### src/rtl/alu4_pkg.sv
// Shared constants, FSM state encoding and ALU op codes for the 4-bit ALU arbiter slice.
package alu4_pkg;

    localparam int unsigned WIDTH     = 4;
    localparam int unsigned OP_WIDTH  = 3;
    localparam int unsigned CNT_WIDTH = 4;

    typedef enum logic [1:0] {
        IDLE    = 2'd0,
        SETTLE  = 2'd1,
        RESPOND = 2'd2
    } state_t;

    localparam logic [OP_WIDTH-1:0] OP_ADD = 3'd0;
    localparam logic [OP_WIDTH-1:0] OP_SUB = 3'd1;
    localparam logic [OP_WIDTH-1:0] OP_AND = 3'd2;
    localparam logic [OP_WIDTH-1:0] OP_OR  = 3'd3;
    localparam logic [OP_WIDTH-1:0] OP_XOR = 3'd4;

endpackage

### src/rtl/rr_arbiter2.sv
// Combinational two-way round-robin grant; ptr=0 favours requester 0 on contention.
module rr_arbiter2 (
    input  logic [1:0] valid,
    input  logic       ptr,
    output logic [1:0] grant
);

    always_comb begin
        grant    = '0;
        grant[0] = valid[0] & (~valid[1] | ~ptr);
        grant[1] = valid[1] & (~valid[0] |  ptr);
    end

endmodule

### src/rtl/alu4_arbiter.sv
// Shares one combinational 4-bit ALU between two requesters: registers operands,
// waits SETTLE_CYCLES for the ripple logic, then returns the tagged result.
module alu4_arbiter
    import alu4_pkg::*;
#(
    parameter int unsigned WIDTH         = alu4_pkg::WIDTH,
    parameter int unsigned OP_WIDTH      = alu4_pkg::OP_WIDTH,
    parameter int unsigned SETTLE_CYCLES = 2
) (
    input  logic                clk,
    input  logic                rst,
    input  logic                req0_valid,
    output logic                req0_ready,
    input  logic [WIDTH-1:0]    req0_a,
    input  logic [WIDTH-1:0]    req0_b,
    input  logic [OP_WIDTH-1:0] req0_op,
    input  logic                req1_valid,
    output logic                req1_ready,
    input  logic [WIDTH-1:0]    req1_a,
    input  logic [WIDTH-1:0]    req1_b,
    input  logic [OP_WIDTH-1:0] req1_op,
    output logic [WIDTH-1:0]    alu_a,
    output logic [WIDTH-1:0]    alu_b,
    output logic [OP_WIDTH-1:0] alu_op,
    input  logic [WIDTH-1:0]    alu_result,
    input  logic                alu_cout,
    output logic                rsp_valid,
    input  logic                rsp_ready,
    output logic                rsp_id,
    output logic [WIDTH-1:0]    rsp_result,
    output logic                rsp_cout
);

    state_t               state;
    logic                 ptr;
    logic [CNT_WIDTH-1:0] cnt;
    logic [1:0]           grant;
    logic                 accept;
    logic [WIDTH-1:0]     sel_a;
    logic [WIDTH-1:0]     sel_b;
    logic [OP_WIDTH-1:0]  sel_op;

    rr_arbiter2 u_rr (
        .valid ({req1_valid, req0_valid}),
        .ptr   (ptr),
        .grant (grant)
    );

    always_comb begin
        req0_ready = (state == IDLE) & grant[0];
        req1_ready = (state == IDLE) & grant[1];
        accept     = req0_ready | req1_ready;
        sel_a      = grant[1] ? req1_a  : req0_a;
        sel_b      = grant[1] ? req1_b  : req0_b;
        sel_op     = grant[1] ? req1_op : req0_op;
    end

    always_ff @(posedge clk or posedge rst) begin
        if (rst) begin
            state      <= IDLE;
            ptr        <= 1'b0;
            cnt        <= '0;
            alu_a      <= '0;
            alu_b      <= '0;
            alu_op     <= '0;
            rsp_valid  <= 1'b0;
            rsp_id     <= 1'b0;
            rsp_result <= '0;
            rsp_cout   <= 1'b0;
        end else begin
            case (state)
                IDLE: begin
                    if (accept) begin
                        alu_a  <= sel_a;
                        alu_b  <= sel_b;
                        alu_op <= sel_op;
                        rsp_id <= grant[1];
                        cnt    <= CNT_WIDTH'(SETTLE_CYCLES - 1);
                        // Next contention favours whoever was not granted now.
                        ptr    <= grant[0];
                        state  <= SETTLE;
                    end
                end
                SETTLE: begin
                    if (cnt == '0) begin
                        rsp_result <= alu_result;
                        rsp_cout   <= alu_cout;
                        rsp_valid  <= 1'b1;
                        state      <= RESPOND;
                    end else begin
                        cnt <= cnt - CNT_WIDTH'(1);
                    end
                end
                RESPOND: begin
                    if (rsp_ready) begin
                        rsp_valid <= 1'b0;
                        state     <= IDLE;
                    end
                end
                default: state <= IDLE;
            endcase
        end
    end

endmodule

### config.mk
export PLATFORM = asap7
export DESIGN_NAME = alu4_arbiter
export DESIGN_NICKNAME = d
export VERILOG_FILES = /design/src/rtl/alu4_pkg.sv /design/src/rtl/rr_arbiter2.sv /design/src/rtl/alu4_arbiter.sv
export SDC_FILE = /design/constraint.sdc
export NUM_CORES = 1
export LEC_CHECK = 0
export BUFFER_PORTS_ARGS = -buffer_cell BUFx2_ASAP7_75t_R
export CAP_MARGIN = 20
export CORE_ASPECT_RATIO = 0.75
export CORE_MARGIN = 0.5
export CORE_UTILIZATION = 56
export CORNER = WC
export CTS_CLUSTER_SIZE = 25
export DETAILED_ROUTE_END_ITERATION = 12
export PLACE_DENSITY = 0.86
export SYNTH_ARGS = -nofsm -noshare
export SYNTH_HDL_FRONTEND = slang
export SYNTH_SLANG_ARGS = --single-unit
### constraint.sdc
# times in ps, capacitances in fF
create_clock -name clk -period 740 [get_ports clk]
set_input_delay 37 -clock clk [delete_from_list [all_inputs] [get_ports clk]]
set_output_delay 37 -clock clk [all_outputs]
set_load 5 [all_outputs]
==> results.cfg, run 1 <==
[worst_setup_path]
crit_type = reg2reg
path_buf_inv = 0
timing.rr.end = cnt[1]
cp-startpoint = state[0]
r2r_slack_ps = 320
cp-end-kind = flip-flop
crit_cells = 3
slowest_stage = OA211x2
worstRegToRegCells = 3
required_ps = 785
arrival_ps = 464
path_delay_family = compound AO/OA/AOI/OAI gates
r2r_start = state[0]
path_max_fanout = 26
crit_path_end = cnt[1]
path_cells = OA211x2 -> AO31x2 -> OAI22x1
critPathLaunchType = flip-flop
slowest_delay_ps = 156

[timing]
hold_viol = 0
setup_viol = 0
totalNegativeSetupSlack_ps = 0
period_minus_slack_ps = 420
fin_ws_ps = 320
finalClockSkew_ps = 9.54
rsz0062_at_grt = false
max_slew.worst_pin.slew_ps = 196
fmax_mhz = 2380
timing.final.crit_share = 0.567
timing.slew.headroom = 0.387
slew_violations = 0

[final_layout]
diodes = 0
drive_gt1_frac = 0.443
postLayoutCellArea_um2 = 26.6
area_delta_synth_final_pct = 23.8
fin_nets = 252

[placement]
dpl_cell_area_um2 = 26.2
place_congestion = 0.516
hpwlAfterDp_um = 303
port_buffers = 51
post-place-ws_ps = 328

[power_and_ir_drop]
netSwitchingFraction = 0.426
internal_power_mw = 0.107
vdd_drop_max_mv = 2.20
power_frac_seq = 0.340
power_frac_clock = 0.092
combPwrFrac = 0.569
p_per_area_mw_per_mm2 = 7010
power.switching_mw = 0.0795
leakage_nw = 224

[clock_tree]
post_cts_resized = 0
clk_path_buf_depth = 2
cts_setup_buffers = 0
cts_root_buf = BUFx2
cts-hold-fix-buffers = 0
cts_buffers = 3
clk_pin_slew_ps = 68
h-tree-depth = 1
cts_tree = built
numClockSinks = 25
clk_latency_ps = 76

[global_routing]
grt_pass1_wl_um = 651
grt_overflow = 0
grt_max_degree = 27
grt_util_all_layers = 0.0967
grt_pass1_vias = 1537

[routing]
wire_per_inst_um = 1.53
ant_nets = 0
wl_um = 393
routed_via_density = 6.20
dr.pass1.iters = 2
drc_errors = 0
drt_iter0_drc = 26
via_count = 1593

[floorplan]
fp-row-count = 19
chipHeight_um = 6.37
dieArea_um2 = 51.9
die_w_um = 8.16
core_um2 = 36.3
io_pins = 52
start_util = 0.593

[hold_path]
hold_class = in2reg
min_from = req0_b[3]

[synthesis]
synthDistinctLibCells = 27
netlist_area_um2 = 21.5
syn_area_per_cell_um2 = 0.143
synth_area_leaders = DFFASRHQNx1 (44%), OA22x2 (8.1%), OA21x2 (7.6%)
seq_area_frac_synth = 0.441
synth_top_area_cell = DFFASRHQNx1
netlist_instances = 150
yosys_warnings = 1
yosysTopAreaCellShare = 0.441
ys_ff_latch = 25

[outcome]
status = completed

[run]
maxCapViolations = 0
[metrics by stage]
step / hold WS (ps) / utilization / power [mW] / cells
global placement: 93.0 / 0.722 / 0.168 / 253
CTS: 6.81 / 0.734 / 0.187 / 257
finish: 6.83 / 0.734 / 0.187 / 257
floorplan: 73.1 / - / 0.154 / 174
detailed placement: 95.7 / 0.722 / 0.171 / 253
global route: 1.98 / 0.734 / 0.193 / 257
[cell type report]
class,count,area (um2)
Multi-Input combinational cell,86,9.54
Tie cell,25,1.09
Tap cell,38,1.11
Clock buffer,4,0.423
Timing Repair Buffer,52,3.79
Fill cell,187,9.67
Inverter,27,1.20
Sequential cell,25,9.48
[cells in the final DEF, fill, tap and decap left out, types with 2 or more instances in the layout]
cell and count:
OR5x1 5, OAI21x1 13, OR2x2 3, OA211x2 3, OR3x1 2, AND3x1 3
TIEHIx1 25, DFFASRHQNx1 25, INVx1 26, NAND2x1 15, OA22x2 12, AND2x2 4
OAI22x1 2, AO21x1 3, OA21x2 16, BUFx2 55
[flip-flops by register name, indices dropped and copies added (netlist names)]
signal and cells:
rsp_result 4, cnt 4, alu_b 4, rsp_valid 1, ptr 1, alu_a 4, rsp_id 1, alu_op 3
state 2, rsp_cout 1
[kinds of logic (layout without fill, tap and decap cells)]
family,count (synthesis),count (layout),share of synthesized area
and+or+nand+nor,34,34,0.147
AOI/OAI and AO/OA,52,52,0.296
DFF,25,25,0.441
other,1,25,0.00203
buffers and inverters,38,83,0.114
[power by group through the flow]
stage                     clock, mW  combinational [mW]  sequential (mW)
after floorplan                   0              0.0930           0.0613
final                        0.0171               0.106           0.0634
after CTS                    0.0175               0.106           0.0634
after detailed placement          0               0.106           0.0645
after global routing         0.0182               0.110           0.0643
after global placement            0               0.104           0.0639
[tightest hold or removal path: stages]
cell and delay (ps):
BUFx2 23, OA21x2 23, OA22x2 35
[per-layer routing]
| layer | up-vias | part of all wire | global-route usage | wire (um) |
|---|---|---|---|---|
| M1 | 619 | - | - | - |
| M2 | 834 | 0.36 | 0.213 | 142 |
| M3 | 103 | 0.49 | 0.194 | 192 |
| M4 | 37 | 0.10 | 0.0406 | 40 |
| M5 | 0 | 0.043 | 0.0279 | 17 |
| M6 | 0 | 0 | 0 | 0 |
| M7 | - | 0 | 0 | 0 |
[cells in the mapped netlist (all sizes together)]
master and n:
OAI21 13, OAI22 2, NAND2 15, OA22 12, AOI21 1, AND5 1
OR3 2, BUF 11, INV 27, OA31 1, OA211 3, DFFASRHQN 25
TIEHI 1, AO21 3, OR5 5, OR2 3, OA21 16, AO31 1
AND4 1, AND2 4, AND3 3
[worst min-delay path by stage]
stage	slack (ps)	cells after the start	to
3_5_place_dp	96	1	cnt[1]
4_1_cts	7	3	alu_b[3]
2_1_floorplan	73	2	ptr
6_report	7	3	alu_b[3]
3_3_place_gp	93	1	cnt[1]
5_1_grt	2	3	alu_op[0]
(Power assumes the default switching activity.)
==> inputs of run 2 (changes only) <==
--- a/config.mk
+++ b/config.mk
@@ -9,11 +9,11 @@
 export CAP_MARGIN = 20
 export CORE_ASPECT_RATIO = 0.75
 export CORE_MARGIN = 0.5
-export CORE_UTILIZATION = 56
+export CORE_UTILIZATION = 47
 export CORNER = WC
 export CTS_CLUSTER_SIZE = 25
 export DETAILED_ROUTE_END_ITERATION = 12
-export PLACE_DENSITY = 0.86
+export PLACE_DENSITY = 0.77
 export SYNTH_ARGS = -nofsm -noshare
 export SYNTH_HDL_FRONTEND = slang
 export SYNTH_SLANG_ARGS = --single-unit
==> constraint.sdc (replaced) <==
# times in ps, capacitances in fF
create_clock -name clk -period 345 [get_ports clk]
set_input_delay 17.25 -clock clk [delete_from_list [all_inputs] [get_ports clk]]
set_output_delay 17.25 -clock clk [all_outputs]
set_load 5 [all_outputs]
==> run 2 against run 1 <==
The run now ends with negative setup slack unresolved; worst hold slack worse by 1.1 ps; sequential power is 100% higher; critical endpoint is now req0_ready; largest power group unchanged; final cell count is 18% higher; utilization is 4.2 points lower; flip-flop and latch count stayed put; combinational power grew to 2.5 times the previous value; global-route usage is 0.98 points lower; wire length is 8.4% higher; clock-buffer cell count stayed put; sequential share of layout area is 4.3 points lower.
==> results.cfg, run 2 (synthesis gave the netlist of run 1 again) <==
[outcome]
status = finished with violations
violations = negative setup slack

[clock_tree]
clk_path_buf_depth = 2
clk_pin_slew_ps = 62
numClockSinks = 25
h-tree-depth = 1
cts_root_buf = BUFx2
clk_latency_ps = 72
cts_buffers = 3
cts_tree = built

[final_layout]
fillers = 234
fin_util = 0.692
seq_area_um2 = 9.48
drive_gt1_frac = 0.538
multi_input_area_um2 = 9.89
final_cell_count_no_fill = 302
layout_common_cells = BUFx2 (91), INVx1 (26), DFFASRHQNx1 (25), TIEHIx1 (25), OA21x2 (16)
final_common_cell = BUFx2
diodes = 0
area_delta_synth_final_pct = 40.8
fin_nets = 293

[hold_path]
hold_class = in2reg

[worst_setup_path]
required_ps = 328
r2r_start = state[0]
worstRegToRegCells = 5
path_cells = BUFx3 -> AND3x4 -> OAI21x1 -> INVx1 -> BUFx3
cpMostUsedCell = BUFx3
timing.rr.end = cnt[1]
path_max_fanout = 4
crit_path_end = req0_ready
arrival_ps = 332
slowest_stage = DFFASRHQNx1
slowest_delay_ps = 109
cp-startpoint = state[0]
critPathLaunchType = flip-flop
cp-end-kind = output port
r2r_slack_ps = -4
crit_type = reg2out

[floorplan]
chipHeight_um = 6.86
core_um2 = 43.8
dieArea_um2 = 60.4
die_w_um = 8.81
io_pins = 52
start_util = 0.491
fp-row-count = 21

[timing]
fmax_mhz = 2860
timing.final.crit_share = 1.01
finalClockSkew_ps = 7.15
fin_ws_ps = -4.13
period_minus_slack_ps = 349
hold_viol = 0
timing.slew.headroom = 0.468
rsz0062_at_grt = true
setup_viol = 2
totalNegativeSetupSlack_ps = -8.12
slew_violations = 0
max_slew.worst_pin.slew_ps = 170

[power_and_ir_drop]
vdd_drop_max_mv = 4.84
p_per_area_mw_per_mm2 = 14000
leakage_nw = 277

[routing]
routed_via_density = 6.05
wl_um = 426
dr.pass1.iters = 2
via_count = 1827
wire_per_inst_um = 1.41
drt_iter0_drc = 19
wl_m2_um = 153
dr_wl_m3_um = 205
drc_errors = 0
ant_nets = 0
dr_wl_m4_um = 52

[placement]
dp_cells = 266
place_congestion = 0.501
hpwlAfterDp_um = 296
port_buffers = 51

[global_routing]
grt_pass1_wl_um = 695
grt_util_all_layers = 0.0870
grt_overflow = 0
grt_max_degree = 26
grt_pass1_vias = 1731

[run]
maxCapViolations = 0
run 2: final cells by class:
cell class | instances | share of cell area
tie cells | 25 | 0.0361
flip-flops and latches | 25 | 0.313
repair buffers | 93 | 0.235
inverters | 27 | 0.0395
clock buffers | 4 | 0.00963
multi-input cells | 86 | 0.326
well taps | 42 | 0.0404
run 2: per-layer routing:
layer  GRT usage  part of all wire
M2         0.207              0.36
M3         0.172              0.48
M4        0.0307              0.12
M5        0.0184             0.033
M6             0                 0
M7             0                 0
run 2: worst max-delay path: cells and delay by family, from the launching register on:
kind            cells  cell delay [ps]
simple gates        1               38
buf+inv             3               98
flops               1              109
compound gates      1               14
run 2: report_power, final:
part | switching (mW) | internal, mW | total, mW
clock | 0.0190 | 0.00923 | 0.0282
combinational | 0.147 | 0.121 | 0.269
sequential | 0.0119 | 0.115 | 0.127
total | 0.178 | 0.245 | 0.424
run 2: timing repair:
| item | 4_1_cts | 5_1_grt |
|---|---|---|
| hold buffers | 25 | 0 |
| gates resized for setup | 8 | 2 |
| setup buffers | 5 | 1 |
| cloned | 0 | 1 |
| pin swaps | 1 | 2 |
| endpoints found under the setup margin | 2 | 14 |
| endpoints found under the hold margin | 16 | 0 |
run 2: per-stage QoR:
step	instance area (um2)	setup WS, ps	power (mW)	hold slack, ps
final	30.3	-4.13	0.424	5.68
after floorplan	22.6	18.8	0.331	53.4
after CTS	29.9	-3.99	0.417	5.98
after global routing	30.3	-17.8	0.438	3.74
after detailed placement	27.0	18.3	0.374	79.4
after global placement	27.0	25.0	0.372	79.5
run 2: worst min-delay path by stage:
stage | start | to | slack (ps) | cells after the start
detailed placement | req1_valid | ptr | 79 | 3
CTS | req0_valid | rsp_id | 6 | 4
global route | req0_valid | rsp_id | 4 | 4
finish | req0_valid | rsp_id | 6 | 4
global placement | req1_valid | ptr | 79 | 3
floorplan | req0_valid | ptr | 53 | 2
==> inputs of run 3 (changes only) <==
==> constraint.sdc (replaced) <==
# times in ps, capacitances in fF
create_clock -name clk -period 345 [get_ports clk]
set_input_delay 69 -clock clk [delete_from_list [all_inputs] [get_ports clk]]
set_output_delay 69 -clock clk [all_outputs]
set_load 5 [all_outputs]
==> run 3 against run 2 <==
Fmax shrank 11%; total power shrank 0.20%; design area shrank 5.5%; the flow still finishes with violations (negative setup slack); clock power grew 28%; wire length shrank 13%; non-clock buffer count shrank 25; register-to-register slack gained 3 ps.
==> results.cfg, run 3 (synthesis gave the netlist of run 1 again) <==
[worst_setup_path]
critPathLaunchType = flip-flop
crit_type = reg2out
path_max_fanout = 3
cp-end-kind = output port
required_ps = 276
arrival_ps = 324

[floorplan]
core_um2 = 43.8
chipHeight_um = 6.86
io_pins = 52
fp-row-count = 21
start_util = 0.491
die_w_um = 8.81
dieArea_um2 = 60.4

[routing]
dr.pass1.iters = 2
wl_um = 371
drt_iter0_drc = 33
via_count = 1658
routed_via_density = 5.99
drc_errors = 0
wire_per_inst_um = 1.34
ant_nets = 0

[global_routing]
grt_max_degree = 26
grt_pass1_wl_um = 638
grt_pass1_vias = 1589
grt_util_all_layers = 0.0795
grt_overflow = 0

[clock_tree]
clk_latency_ps = 74
clk_pin_slew_ps = 64
numClockSinks = 25
cts_tree = built
clk_path_buf_depth = 2
h-tree-depth = 1
cts_buffers = 3
cts-hold-fix-buffers = 0
cts_root_buf = BUFx2

[final_layout]
area_delta_synth_final_pct = 33.1
final_common_cell = BUFx2
layout_common_cells = BUFx2 (63), INVx1 (25), DFFASRHQNx1 (25), TIEHIx1 (25), OA21x2 (16)
drive_gt1_frac = 0.494
fin_util = 0.654
final_cell_count_no_fill = 277
fin_nets = 268
diodes = 0

[power_and_ir_drop]
vdd_drop_max_mv = 4.87
p_per_area_mw_per_mm2 = 14800
leakage_nw = 258

[outcome]
status = finished with violations
violations = negative setup slack

[timing]
setup_viol = 3
max_slew.worst_pin.slew_ps = 163
finalClockSkew_ps = 8.92
fmax_mhz = 2540
rsz0062_at_grt = true
fin_ws_ps = -48.2
period_minus_slack_ps = 393
timing.final.crit_share = 1.14
hold_viol = 0
timing.slew.headroom = 0.492
slew_violations = 0

[hold_path]
hold_class = in2reg

[run]
maxCapViolations = 0

[placement]
dp_cells = 269
hpwlAfterDp_um = 290
port_buffers = 51
place_congestion = 0.521
run 3: worst max-delay path, stage by stage (launching register included):
cell and delay (ps):
DFFASRHQNx1 111, BUFx6f 37, AND3x4 39, OAI21x1 14, INVx1 15, BUFx3 36
run 3: metrics by stage:
stage | worst slack (ps) | setup TNS, ps | power (mW) | hold WS (ps) | instance area [um2]
2_1_floorplan | 18.8 | 0 | 0.331 | 89.2 | 22.6
3_5_place_dp | 19.4 | 0 | 0.378 | 95.5 | 27.5
3_3_place_gp | 21.7 | 0 | 0.377 | 95.6 | 27.5
6_report | -48.2 | -94.3 | 0.423 | 41.6 | 28.6
5_1_grt | -61.8 | -141 | 0.438 | 36.4 | 28.6
4_1_cts | -50.4 | -96.2 | 0.424 | 41.4 | 28.6
run 3: metal layers:
metal,vias to the layer above,global-route usage,wire (um)
M7,-,0,0
M6,0,0,0
M5,0,0.0227,17
M4,40,0.0321,41
M3,109,0.147,169
M2,858,0.193,142
M1,651,-,-
run 3: worst paths after layout:
check,from,to,slack [ps],cells past startpoint
setup / recovery,state[0],req0_ready,-48,5
hold / removal,req0_a[2],alu_a[2],42,3
setup reg to reg,state[0],cnt[0],-1,6
hold reg to reg,cnt[1],cnt[1],98,1
max in group asynchronous,rst,alu_b[3],253,3
min in group asynchronous,rst,rsp_id,44,3
run 3: area by class of cell:
class                      instances  area, um2
clock buffer                       4      0.423
fill                             247       15.2
inverter                          27       1.21
multi-input combinational         86       9.89
sequential                        25       9.48
tap                               42       1.22
tie                               25       1.09
timing repair buffer              68       5.31
run 3: power by group:
part / internal, mW / switching, mW
clock: 0.0166 / 0.0194
sequential: 0.115 / 0.0126
combinational: 0.116 / 0.143
total: 0.248 / 0.175
run 3: repair_timing:
item / 4_1_cts / 5_1_grt
pin swaps: 1 / 0
endpoints found under the setup margin: 2 / 9
gates resized for setup: 7 / 0
setup buffers: 4 / 0
